$ cat src/rtl/pulse_sched_pkg.sv
// Shared types and default sizing for the pulse scheduler channels.
package pulse_sched_pkg;

    localparam int unsigned DEF_NUM_CH = 4;
    localparam int unsigned DEF_CNT_W  = 6;

    // Per-channel lifecycle: waiting for a valid config, counting ticks, or spent (one-shot).
    typedef enum logic [1:0] {
        IDLE  = 2'd0,
        COUNT = 2'd1,
        DONE  = 2'd2
    } ch_state_e;

endpackage

$ cat src/rtl/pulse_sched_channel.sv
// One pulse channel: counts unpaused time-base ticks and fires a registered
// one-cycle pulse when the count reaches the programmed period.
module pulse_sched_channel
    import pulse_sched_pkg::*;
#(
    parameter int unsigned CNT_W = DEF_CNT_W
) (
    input  logic             clk_i,
    input  logic             rst_ni,
    input  logic             tick_i,
    input  logic             pause_i,
    input  logic             en_i,
    input  logic             restart_i,
    input  logic             one_shot_i,
    input  logic [CNT_W-1:0] period_i,
    output logic             pulse_o,
    output logic             active_o
);

    ch_state_e        state_q, state_d;
    logic [CNT_W-1:0] cnt_q, cnt_d;
    logic             pulse_q, pulse_d;

    logic             cfg_ok;
    logic             at_end;

    // A zero period is treated the same as a disabled channel.
    assign cfg_ok = en_i && (period_i != '0);

    // '>=' rather than '==' so a period lowered below the running count fires on the next
    // tick instead of wrapping. Only consulted when period_i is nonzero, so no underflow.
    assign at_end = (cnt_q >= (period_i - CNT_W'(1)));

    // Next-state: disable beats restart, restart beats pause and tick.
    always_comb begin
        state_d = state_q;
        cnt_d   = cnt_q;
        pulse_d = 1'b0;

        if (!cfg_ok) begin
            state_d = IDLE;
            cnt_d   = '0;
        end else if (restart_i) begin
            state_d = COUNT;
            cnt_d   = '0;
        end else if (!pause_i) begin
            case (state_q)
                IDLE: begin
                    state_d = COUNT;
                    cnt_d   = '0;
                end
                COUNT: begin
                    if (tick_i) begin
                        if (at_end) begin
                            pulse_d = 1'b1;
                            cnt_d   = '0;
                            if (one_shot_i) begin
                                state_d = DONE;
                            end
                        end else begin
                            cnt_d = cnt_q + CNT_W'(1);
                        end
                    end
                end
                DONE: begin
                    cnt_d = '0;
                end
                default: begin
                    state_d = IDLE;
                    cnt_d   = '0;
                end
            endcase
        end
    end

    // State, counter and pulse registers.
    always_ff @(posedge clk_i or negedge rst_ni) begin
        if (!rst_ni) begin
            state_q <= IDLE;
            cnt_q   <= '0;
            pulse_q <= 1'b0;
        end else begin
            state_q <= state_d;
            cnt_q   <= cnt_d;
            pulse_q <= pulse_d;
        end
    end

    assign pulse_o  = pulse_q;
    assign active_o = (state_q == COUNT);

endmodule

$ cat src/rtl/spawn_pulse_scheduler.sv
// Bank of independent pulse channels sharing one time-base tick and a global pause.
module spawn_pulse_scheduler
    import pulse_sched_pkg::*;
#(
    parameter int unsigned NUM_CH = DEF_NUM_CH,
    parameter int unsigned CNT_W  = DEF_CNT_W
) (
    input  logic                    clk,
    input  logic                    resetN,
    input  logic                    oneSecPulse,
    input  logic                    pause,
    input  logic [NUM_CH-1:0]       chan_en,
    input  logic [NUM_CH-1:0]       restart,
    input  logic [NUM_CH-1:0]       one_shot,
    input  logic [NUM_CH*CNT_W-1:0] period,
    output logic [NUM_CH-1:0]       pulse,
    output logic [NUM_CH-1:0]       active
);

    // Channel c takes its period from bits [c*CNT_W +: CNT_W].
    for (genvar g = 0; g < NUM_CH; g++) begin : g_ch
        pulse_sched_channel #(
            .CNT_W(CNT_W)
        ) u_ch (
            .clk_i      (clk),
            .rst_ni     (resetN),
            .tick_i     (oneSecPulse),
            .pause_i    (pause),
            .en_i       (chan_en[g]),
            .restart_i  (restart[g]),
            .one_shot_i (one_shot[g]),
            .period_i   (period[g*CNT_W +: CNT_W]),
            .pulse_o    (pulse[g]),
            .active_o   (active[g])
        );
    end

endmodule

$ cat config.mk
export PLATFORM = asap7
export DESIGN_NAME = spawn_pulse_scheduler
export DESIGN_NICKNAME = d
export VERILOG_FILES = /design/src/rtl/pulse_sched_pkg.sv /design/src/rtl/pulse_sched_channel.sv /design/src/rtl/spawn_pulse_scheduler.sv
export SDC_FILE = /design/constraint.sdc
export NUM_CORES = 1
export LEC_CHECK = 0
export BUFFER_PORTS_ARGS = -buffer_cell BUFx2_ASAP7_75t_R
export CAP_MARGIN = 10
export CORE_UTILIZATION = 40
export CORNER = BC
export CTS_CLUSTER_DIAMETER = 5
export DETAILED_ROUTE_END_ITERATION = 10
export GPL_ROUTABILITY_DRIVEN = 1
export PLACE_DENSITY_LB_ADDON = 0.2
export REMOVE_ABC_BUFFERS = 1
export SLEW_MARGIN = 20
export SYNTH_ARGS = -nofsm -noshare
export SYNTH_HDL_FRONTEND = slang
export SYNTH_SLANG_ARGS = --single-unit
$ cat constraint.sdc
# times in ps, capacitances in fF
create_clock -name clk -period 440 [get_ports clk]
set_input_delay 22 -clock clk [delete_from_list [all_inputs] [get_ports clk]]
set_output_delay 22 -clock clk [all_outputs]
set_load 5 [all_outputs]
==> Word-level counts from Yosys, hierarchy flattened <==
Cells that the tools add are included.
{ "word_totals": {"reg_bits": 36, "output_inout_bits": 8} }
{ "op_classes": {"n_addsub": 8, "n_lt_le_gt_ge": 4, "eq_ne": 28, "mux": 76, "n_reduce_logical": 20} }
{ "ops": {"columns": ["operator", "count"], "rows": [
  ["$mux 6", 24],
  ["$mux 2", 24],
  ["$ne 4x4->1 const B", 12],
  ["$add 6x1->6 const B", 4],
  ["$ge 6x6->1", 4],
  ["$mux 1", 24],
  ["$ne 3x3->1 const B", 8],
  ["$pmux 2 s3", 4],
  ["$reduce_bool 6->1", 4],
  ["$sub 6x1->6 const B", 4],
  ["$reduce_and 5->1", 4],
  ["$eq 2x1->1 const B", 4],
  ["$eq 2x2->1 const B", 4],
  ["$logic_not 2->1", 4],
  ["$reduce_and 2->1", 4],
  ["$logic_and 1x1->1", 4]
]} }

==> Logic depth before layout (Yosys ltp) <==
Gate-level depths: netlist of the first run.
{ "depth": {"depth_word": 8, "depth_mapped": 9, "mapped_depth_nobuf": 8} }

==> Hierarchy <==
Synthesis of the first run repeated with hierarchy kept, for this count alone.
{ "unflattened": {"cells_unflattened": 364, "area_unflattened_um2": 46.889} }
{ "by_module_without_submodules": {"columns": ["module", "instances", "cells_per_inst", "area_per_inst_um2"], "rows": [
  ["pulse_sched_channel", 4, 91, 11.722]
]} }

==> Least setup slack after synthesis of the first run <==
Ideal clock, no wire load.
{ "synth_timing": {"path_type": "reg-to-reg", "start": "register g_ch[1].u_ch.cnt_q[2]", "end": "register g_ch[1].u_ch.cnt_q[0]", "setup_ps": 5.0, "arrival_ps": 227.8, "required_time_ps": 435.0, "slack_ps": 207.2, "path_stages_with_launch": 9, "path_buffers": 0, "path_cell_list": "DFFASRHQNx1 > XNOR2x2 > INVx1 > OR5x1 > AO32x1 > AO22x1 > AO22x1 > AO21x1 > AND2x2"} }
{ "synth_via": {"elab_chain_cells": 7} }
{ "synth_lines": {"columns": ["item", "line_no", "source"], "rows": [
  ["start, declared", "pulse_sched_channel.sv:21", "logic [CNT_W-1:0] cnt_q, cnt_d;"],
  ["start signal, assigned", "pulse_sched_channel.sv:84", "cnt_q <= cnt_d;"],
  ["$ge 6x6->1", "pulse_sched_channel.sv:32", "assign at_end = (cnt_q >= (period_i - CNT_W'(1)));"],
  ["$mux 6", "pulse_sched_channel.sv:54", "if (at_end) begin"],
  ["$mux 6", "pulse_sched_channel.sv:53", "if (tick_i) begin"],
  ["$mux 6", "pulse_sched_channel.sv:47", "case (state_q)"],
  ["$mux 6", "pulse_sched_channel.sv:46", "end else if (!pause_i) begin"],
  ["$mux 6", "pulse_sched_channel.sv:43", "end else if (restart_i) begin"],
  ["$mux 6", "pulse_sched_channel.sv:40", "if (!cfg_ok) begin"]
]} }
No other way between the ends. The select of a mux whose other input is x is not followed.
A chain may end at the register's enable or synchronous reset.

==> Worst setup path after layout of the first run <==
{ "layout_timing": {"start": "register g_ch[1].u_ch.cnt_q[2]", "end": "register g_ch[1].u_ch.cnt_q[2]"} }
{ "layout_via": {"elab_chain_cells": 7} }
{ "layout_lines": {"columns": ["item", "line_no"], "rows": [
  ["$add 6x1->6 / $ge 6x6->1 (equally long branches)", "pulse_sched_channel.sv:61, pulse_sched_channel.sv:32"],
  ["$mux 6 (*)", "pulse_sched_channel.sv:54"],
  ["$mux 6 (*)", "pulse_sched_channel.sv:53"],
  ["$mux 6 (*)", "pulse_sched_channel.sv:47"],
  ["$mux 6 (*)", "pulse_sched_channel.sv:46"],
  ["$mux 6 (*)", "pulse_sched_channel.sv:43"],
  ["$mux 6 (*)", "pulse_sched_channel.sv:40"]
]} }
Mark *: on every way between the ends. The rest lies on a longest branch, timed or not. The select of a mux whose other input is x is not followed.

==> flow_summary.toml, run 1 <==
[worst_setup_path]
path_max_fanout = 6
crit_path_max_incr_delay_ps = 62
r2r_slack_ps = 193
path_cells = "XNOR2x2 > INVx1 > OR5x1 > AO32x1 > AO22x1 > AO22x1 > AO21x1 > AND2x2"
cp.required_ps = 479
slowest_stage = "DFFASRHQNx1"
cp_common_cell = "AO22x1"
reg2reg_depth = 8
r2r_end = "g_ch[1].u_ch.cnt_q[2]"
end_kind = "register"
crit_type = "register to register"
start_kind = "register"
arrival_ps = 287
rr_startpoint = "g_ch[1].u_ch.cnt_q[2]"

[drt]
routed_wl_um = 691
wl_m3_um = 342
postRouteAntennaNets = 0
drc_errors = 0
drtIter0Drc = 39
vias = 2854
drt-vias-per-instance = 6.31
dr_wl_m4_um = 47
wl_m2_um = 270
wire_per_inst_um = 1.53
firstDrtPassIters = 2

[place]
pre_cts_ws_ps = 191
port_buffers = 47
dp_hpwl_um = 545
gp_congestion = 0.530

[clocking]
cts_setup_buffers = 0
cts_resized = 0
cts_root_buffer = "BUFx2"
clkTransAtPathRegs_ps = 28
cts.path.max_buffers = 2
cts_tree = "built"
cts_hold_buf = 1
clk_latency_ps = 40
clkSinkCount = 36
cts_htree_levels = 2
cts_buffers = 5

[pwr]
seq_power_share_pct = 33.8
power_density_nw_per_um2 = 5510
leakage_uw = 0.0247
pwr-share-comb_pct = 34.3
p_sw_share_pct = 38.3
peakVddDrop_mv = 1.71
power.switching_uw = 98.7
total_power_uw = 257
p_int_uw = 159
clkPwrFrac_pct = 31.9

[die]
fp-row-count = 36
die_area_sq_um = 142
start_util_pct = 41.0
coreArea_sq_um = 96.1
die_y_um = 11.9
num_io_pins = 48
dieWidth_um = 11.9

[sta]
finalHoldViolCount = 0
max-slew-margin-rel_pct = 63.0
drv_slew = 0
skew_ps = 4.03
fin_crit_sh_pct = 56.2
rsz0062_at_grt = "false"
max_freq_mhz = 4050
fin_crit_ps = 247
setup_violations = 0
tns_ps = 0
fin_ws_ps = 193
worst_pin_slew_ps = 119

[global_routing]
grt_usage_pct = 6.24
grt_use_m4_pct = 1.97
overflow = 0
grt.busiest_layer = "M2"
use_m3_pct = 12.8
grt_max_degree = 37
use_m2_pct = 13.7
first_global_vias = 2803
grt_pass1_wl_um = 1170

[layout]
syn_to_final_growth_pct = 18.8
antenna_cells = 0
drive_gt1_share_pct = 40.0
fillers = 556
finalNetCount = 419

[yosys]
synth_seq_cells = 36
ys_warn_count = 1
synth_xor_area_share_pct = 11.0
synth_compound_area_share_pct = 20.9
synth_area_leaders = "DFFASRHQNx1 (35%), AND2x2 (5.8%), XNOR2x2 (5.7%), XOR2x2 (4.9%), AO21x1 (4.4%)"
post_synth.cell_area_avg_sq_um = 0.132
yosysTopAreaCellShare_pct = 34.7
synthSimpleGateAreaFrac_pct = 27.2
synth_fa_ha_area_share_pct = 0.667
syn_area_sq_um = 39.3
yosysTopAreaCell = "DFFASRHQNx1"
synthCells = 298
synth_comb_area_leader = "simple AND/OR/NAND/NOR gates"
yosysSeqAreaShare_pct = 34.7
ys_types = 33

[flow_run]
maxCapViolCount = 0

[hold_path]
hold_class = "input port to async pin"

[run_status]
status = "finished, final reports clean"
cell usage in the layout (no fill, tap or decap), types with 14 or more instances in the layout:
cell	instances
BUFx2	53
TIEHIx1	36
OR3x1	20
XNOR2x2	14
INVx1	32
OAI21x1	15
AND3x1	16
AO21x1	20
NOR2x1	15
AND2x2	26
DFFASRHQNx1	36
per-stage QoR:
step                      std cells  utilization (%)  hold slack, ps  instance area [sq um]
after floorplan                 324                -            5.10                   40.1
after global placement          443             47.5            43.9                   45.7
after detailed placement        443             47.5            44.3                   45.7
after CTS                       452             48.7            1.19                   46.7
after global routing            452             48.7           0.138                   46.7
final                           452             48.7           0.705                   46.7
state kept, by name, summed over array words and instances (netlist names):
name,count
g_ch.u_ch.pulse_o,4
g_ch.u_ch.cnt_q,24
g_ch.u_ch.state_q,8
worst max path at each step:
stage,from,end,slack (ps)
6_report,g_ch[1].u_ch.cnt_q[2],g_ch[1].u_ch.cnt_q[2],193
3_3_place_gp,period[2],g_ch[0].u_ch.cnt_q[4],192
5_1_grt,g_ch[1].u_ch.cnt_q[2],g_ch[1].u_ch.cnt_q[4],186
3_5_place_dp,period[2],g_ch[0].u_ch.cnt_q[4],191
2_1_floorplan,g_ch[1].u_ch.cnt_q[2],g_ch[1].u_ch.cnt_q[0],207
4_1_cts,g_ch[1].u_ch.cnt_q[2],g_ch[1].u_ch.cnt_q[2],193
Yosys cell counts:
cell,number
AND2x2,26
AND2x4,2
AND3x1,16
AND4x1,3
AO21x1,20
AO21x2,1
AO221x1,3
AO22x1,4
AO32x1,3
AOI21x1,2
BUFx2,8
BUFx6f,1
DFFASRHQNx1,36
INVx1,32
MAJx2,2
NAND2x1,11
NAND2x2,1
NOR2x1,15
OA211x2,8
OA21x2,12
OA222x2,1
OA22x2,4
OAI21x1,15
OAI22x1,1
OR2x2,12
OR3x1,20
OR3x4,1
OR4x1,6
OR5x1,4
TIEHIx1,1
XNOR2x1,1
XNOR2x2,14
XOR2x2,12
critical path: cells and delay by family, from the launching register on:
kind | cells | cell delay, ps
xor+xnor | 1 | 28
buf+inv | 1 | 6
flops | 1 | 62
compound gates | 4 | 97
simple gates | 2 | 52
routing by layer:
layer | up-vias | part of all wire (%)
M4 | 36 | 6.8
M1 | 1150 | -
M7 | - | 0
M6 | 0 | 0
M3 | 101 | 49
M2 | 1567 | 39
M5 | 0 | 4.5
cells by family after synthesis:
family / Yosys count
buffers and inverters: 41
other: 1
DFF: 36
AOI/OAI and AO/OA: 74
xor gates and xnor gates: 27
adders and majority gates: 2
and+or+nand+nor: 117
power groups by stage:
| stage | Combinational [uW] | Sequential (uW) | Clock (uW) |
|---|---|---|---|
| 5_1_grt | 92.9 | 87.7 | 87.3 |
| 3_5_place_dp | 88.1 | 89.6 | 0 |
| 4_1_cts | 88.5 | 87.1 | 84.0 |
| 3_3_place_gp | 87.7 | 89.5 | 0 |
| 2_1_floorplan | 66.0 | 88.7 | 0 |
| 6_report | 88.2 | 87.0 | 82.1 |
area by class of cell:
| type | count | area (sq um) | area share [%] |
|---|---|---|---|
| clock buffer | 6 | 0.598 | 1.28 |
| sequential | 36 | 13.6 | 29.2 |
| inverter | 32 | 1.40 | 2.99 |
| timing repair buffer | 48 | 3.50 | 7.49 |
| tap | 72 | 2.10 | 4.49 |
| tie | 36 | 1.57 | 3.37 |
| multi-input combinational | 220 | 23.5 | 50.3 |
| clock inverter | 2 | 0.408 | 0.873 |
Note: power is estimated with default switching activity, not from simulation.
==> run 2, diff against run 1 <==
Settings changed: ABC_AREA set to 1.
Clock period 440 ps to 240 ps, I/O delays scaled along.
==> run 2 against run 1 <==
The run now ends with negative hold slack unresolved. Worst hold slack worse by 2.7 ps. Final area rose by 30%. Non-clock buffer count rose by 2. Area after synthesis up 35%. Routed wire length grew 25%. Largest cell class unchanged. Largest power group unchanged.
==> flow_summary.toml, run 2 <==
[run_status]
status = "finished with violations"
violations = "negative hold slack"

[drt]
drc_errors = 0
wire_per_inst_um = 1.40
routed_wl_um = 861
vias = 3565
drtIter0Drc = 38
postRouteAntennaNets = 0
drt-vias-per-instance = 5.79
firstDrtPassIters = 2

[sta]
fin_crit_ps = 214
tns_ps = 0
setup_violations = 0
drv_slew = 0
fin_crit_sh_pct = 89.0
fin_ws_ps = 26.3
worst_pin_slew_ps = 125
max_freq_mhz = 4680
finalHoldViolCount = 2
skew_ps = 2.13
max-slew-margin-rel_pct = 60.9
rsz0062_at_grt = "false"
hold_ws_ps = -1.98

[global_routing]
overflow = 0
grt_use_m4_pct = 1.59
grt_max_degree = 37
grt_pass1_wl_um = 1530
use_m2_pct = 13.7
grt.busiest_layer = "M2"
first_global_vias = 3609
grt_usage_pct = 6.25
use_m3_pct = 13.5

[layout]
antenna_cells = 0
largest_reg_flops = 24
drive_gt1_share_pct = 22.7
finalNetCount = 571
final_common_cell = "INVx1"
fillers = 696
final_cells = 616
final_cell_mix = "INVx1 (83), NOR2x1 (64), NAND2x1 (60)"
largest-register = "g_ch.u_ch.cnt_q"
syn_to_final_growth_pct = 14.1

[clocking]
cts_root_buffer = "BUFx4"
cts.path.max_buffers = 2
cts_htree_levels = 2
clkSinkCount = 36
cts_buffers = 5
cts_tree = "built"
cts_setup_buffers = 0
clkTransAtPathRegs_ps = 17
clk_latency_ps = 42

[yosys]
synthCells = 452
syn_area_sq_um = 53.1
synth_flop_cell = "DFFASRHQNx1"
post_synth.cell_area_avg_sq_um = 0.117
yosysTopAreaCellShare_pct = 25.7
synth_fa_ha_area_share_pct = 0.247
synthMostInstantiatedCell = "INVx1"
synth_xor_area_share_pct = 7.55
synth_area_leaders = "DFFASRHQNx1 (26%), AOI21x1 (11%), NOR2x1 (11%), NAND2x1 (9.9%), OAI21x1 (9.2%)"
yosysSeqAreaShare_pct = 25.7
synth_seq_cells = 36
yosysTopAreaCell = "DFFASRHQNx1"
synth_comb_area_leader = "simple AND/OR/NAND/NOR gates"
synth_compound_area_share_pct = 24.7
ys_types = 28
async_flop_share_pct = 100
synthSimpleGateAreaFrac_pct = 32.7
synthTopCellsByCount = "INVx1 (83), NOR2x1 (64), NAND2x1 (60)"
ys_warn_count = 1

[worst_setup_path]
crit_type = "register to register"
end_kind = "register"
slowest_stage = "DFFASRHQNx1"
path_cells = "INVx1 > NOR2x1 > AO21x1 > AO21x1 > AO21x1 > NAND2x1 > INVx1 > AOI21x1 > INVx1 > AOI21x1"
cp.required_ps = 269
start_kind = "register"
crit_buf_inv = 3
arrival_ps = 243
path_max_fanout = 4
cp_top_family = "compound AO/OA/AOI/OAI gates"
crit_path_max_incr_delay_ps = 51

[place]
gp_congestion = 0.503
pre_cts_ws_ps = 27.2
placed_cells = 605
port_buffers = 47
dp_hpwl_um = 738

[die]
start_util_pct = 40.9
die_area_sq_um = 183
num_io_pins = 48
die_y_um = 13.5
coreArea_sq_um = 130
dieWidth_um = 13.5
fp-row-count = 42

[pwr]
peakVddDrop_mv = 2.95
leakage_uw = 0.0316
total_power_uw = 559
power_density_nw_per_um2 = 9240

[hold_path]
hold_class = "input port to async pin"

[flow_run]
maxCapViolCount = 0
==> run 2: routing by layer <==
metal	vias to the layer above	share of wire [%]	routed length (um)
M1	1521	-	-
M6	0	0	0
M4	33	5.5	47
M7	-	0	0
M2	1920	40	344
M3	91	51	442
M5	0	3.1	27
==> run 2: kinds of logic (layout without fill, tap and decap cells) <==
kind of cell	after synthesis	in the layout
flip-flops	36	36
AO/OA/AOI/OAI	118	118
AND/OR/NAND/NOR	172	172
buffers and inverters	99	144
adder cells (fa/ha/maj)	1	1
other	1	36
XOR/XNOR	25	25
==> run 2: cell type report <==
cell class | instances | area, sq um | share of cell area (%)
Inverter | 86 | 3.81 | 6.28
Multi-Input combinational cell | 316 | 34.6 | 57.1
Timing Repair Buffer | 50 | 3.65 | 6.02
Sequential cell | 36 | 13.6 | 22.5
Tie cell | 36 | 1.57 | 2.60
Clock inverter | 1 | 0.0875 | 0.144
Tap cell | 84 | 2.45 | 4.04
Clock buffer | 7 | 0.758 | 1.25
==> run 2: stage by stage <==
stage	area, sq um	utilization (%)	hold WS, ps
after CTS	60.6	46.7	0.830
final	60.6	46.7	-1.98
after floorplan	53.6	-	-4.90
after global placement	59.5	45.8	36.0
after detailed placement	59.5	45.8	36.2
after global routing	60.6	46.7	0.739
==> run 2: worst paths after layout <==
check                                              from                      end  slack, ps  cells after the start
worst max-delay path            g_ch[1].u_ch.state_q[1]  g_ch[1].u_ch.state_q[1]         26                     10
worst min-delay path                             resetN    g_ch[2].u_ch.cnt_q[1]         -2                      2
worst max register to register  g_ch[1].u_ch.state_q[1]  g_ch[1].u_ch.state_q[1]         26                     10
worst min register to register  g_ch[0].u_ch.state_q[1]  g_ch[0].u_ch.state_q[1]         44                      1
max in group asynchronous                        resetN  g_ch[1].u_ch.state_q[0]        215                      2
min in group clk                             restart[0]  g_ch[0].u_ch.state_q[0]          1                      5
==> run 2: what timing repair did <==
| action | in CTS | in global routing |
|---|---|---|
| endpoints found under the hold margin | 38 | 0 |
| resized for setup | 0 | 0 |
| hold buffers | 3 | 0 |
==> run 2: power breakdown <==
group	internal (uW)	switching, uW	total, uW	leakage (uW)
Combinational	88.3	147	235	0.0273
Clock	76.5	80.1	157	0.000641
Sequential	152	15.8	168	0.00369
==> run 2: worst reg2reg max path, delay by kind of cell (launching register included) <==
kind / cells / stage delay (ps)
AOI/OAI and AO/OA: 5 / 88
DFF: 1 / 51
buffers and inverters: 3 / 37
and+or+nand+nor: 2 / 26
==> run 3, diff against run 2 <==
Settings changed: MAX_ROUTING_LAYER set to M5.
==> run 3 against run 2 <==
The flow still finishes with violations (negative hold slack). Critical path type unchanged. Setup slack better by 0.69 ps. Core utilization up 0.24 points. Worst hold slack better by 1.9 ps. Highest routed layer unchanged.
==> flow_summary.toml, run 3 (synthesized netlist as in run 2, its figures left out) <==
[flow_run]
maxCapViolCount = 0

[sta]
fin_crit_ps = 213
setup_violations = 0
finalHoldViolCount = 1
fin_crit_sh_pct = 88.7
max-slew-margin-rel_pct = 60.7
tns_ps = 0
max_freq_mhz = 4700
worst_pin_slew_ps = 126
skew_ps = 2.88
rsz0062_at_grt = "false"
hold_ws_ps = -0.129
drv_slew = 0

[clocking]
clk_latency_ps = 42
cts_htree_levels = 2
cts_buffers = 5
cts.path.max_buffers = 2
cts_tree = "built"
clkTransAtPathRegs_ps = 18
cts_resized = 0
cts_root_buffer = "BUFx4"
clkSinkCount = 36

[pwr]
total_power_uw = 596
power_density_nw_per_um2 = 9800
leakage_uw = 0.0319
peakVddDrop_mv = 2.94

[place]
port_buffers = 47
dp_hpwl_um = 736
placed_cells = 605
gp_congestion = 0.545

[drt]
firstDrtPassIters = 3
wl_m2_um = 349
postRouteAntennaNets = 0
drt-vias-per-instance = 5.76
dr_wl_m4_um = 43
wire_per_inst_um = 1.39
vias = 3551
drc_errors = 0
drtIter0Drc = 28
wl_m3_um = 440
routed_wl_um = 859

[global_routing]
first_global_vias = 3622
grt_max_degree = 37
overflow = 0
grt_usage_pct = 8.15
grt_pass1_wl_um = 1540

[worst_setup_path]
rr_startpoint = "g_ch[1].u_ch.state_q[1]"
cp.required_ps = 270
path_max_fanout = 4
start_kind = "register"
end_kind = "register"
r2r_end = "g_ch[1].u_ch.state_q[1]"
arrival_ps = 243
crit_buf_inv = 3
cp-startpoint = "g_ch[1].u_ch.state_q[1]"
r2r_slack_ps = 27
crit_path_max_incr_delay_ps = 52
cp_top_family = "compound AO/OA/AOI/OAI gates"
crit_type = "register to register"
reg2reg_depth = 10
slowest_stage = "DFFASRHQNx1"
path_cells = "INVx1 > NOR2x1 > AO21x1 > AO21x1 > AO21x1 > NAND2x1 > INVx1 > AOI21x1 > INVx1 > AOI21x1"

[run_status]
violations = "negative hold slack"
status = "finished with violations"

[die]
fp-row-count = 42
die_y_um = 13.5
dieWidth_um = 13.5
die_area_sq_um = 183
coreArea_sq_um = 130
num_io_pins = 48
start_util_pct = 40.9

[layout]
finalNetCount = 572
final_common_cell = "INVx1"
syn_to_final_growth_pct = 14.6
drive_gt1_share_pct = 22.9
antenna_cells = 0
utilization_pct = 46.9
final_cells = 617
largest_reg_flops = 24
largest-register = "g_ch.u_ch.cnt_q"
final_cell_mix = "INVx1 (83), NOR2x1 (64), NAND2x1 (60)"

[hold_path]
hold_class = "input port to async pin"
run 3: metrics by stage:
stage / worst slack (ps) / hold slack (ps) / area [sq um]
3_3_place_gp: 32.1 / 36.1 / 59.5
4_1_cts: 26.0 / 0.683 / 60.9
6_report: 27.0 / -0.129 / 60.9
3_5_place_dp: 27.5 / 36.5 / 59.5
2_1_floorplan: 22.9 / -4.90 / 53.6
5_1_grt: 16.9 / 1.86 / 60.9
run 3: worst reg2reg max path, stage delays in order (launching register included):
cell and delay, ps:
DFFASRHQNx1 52, INVx1 15, NOR2x1 16, AO21x1 28, AO21x1 19, AO21x1 17, NAND2x1 10, INVx1 13
AOI21x1 14, INVx1 9, AOI21x1 9
run 3: timing repair:
action                                 4_1_cts  5_1_grt
endpoints found under the hold margin       39        0
hold buffers                                 4        0
setup buffers                                0        0
run 3: layout make-up:
type / instances / area, sq um
fill: 716 / 68.9
clock buffer: 7 / 0.977
sequential: 36 / 13.6
timing repair buffer: 51 / 3.72
tap: 84 / 2.45
clock inverter: 1 / 0.102
multi-input combinational: 316 / 34.6
inverter: 86 / 3.81
tie: 36 / 1.57
run 3: how the worst max path moves through the flow:
stage	end	slack, ps	cells after the start
2_1_floorplan	g_ch[1].u_ch.state_q[1]	23	10
3_3_place_gp	g_ch[1].u_ch.state_q[1]	32	10
3_5_place_dp	g_ch[1].u_ch.state_q[1]	28	10
4_1_cts	g_ch[1].u_ch.state_q[1]	26	10
5_1_grt	g_ch[1].u_ch.state_q[1]	17	10
6_report	g_ch[1].u_ch.state_q[1]	27	10
run 3: per-layer routing:
layer	GRT usage, %	part of all wire, %	up-vias
M7	-	0	-
M6	-	0	0
M5	1.15	2.9	0
M4	1.52	5.0	30
M3	13.5	51	109
M2	14.0	41	1889
M1	-	-	1523
run 3: where the power goes:
part	leakage [uW]	switching, uW	total, uW	internal (uW)
Sequential	0.00369	15.9	168	152
Clock	0.000919	85.0	194	109
Combinational	0.0273	146	234	88.6
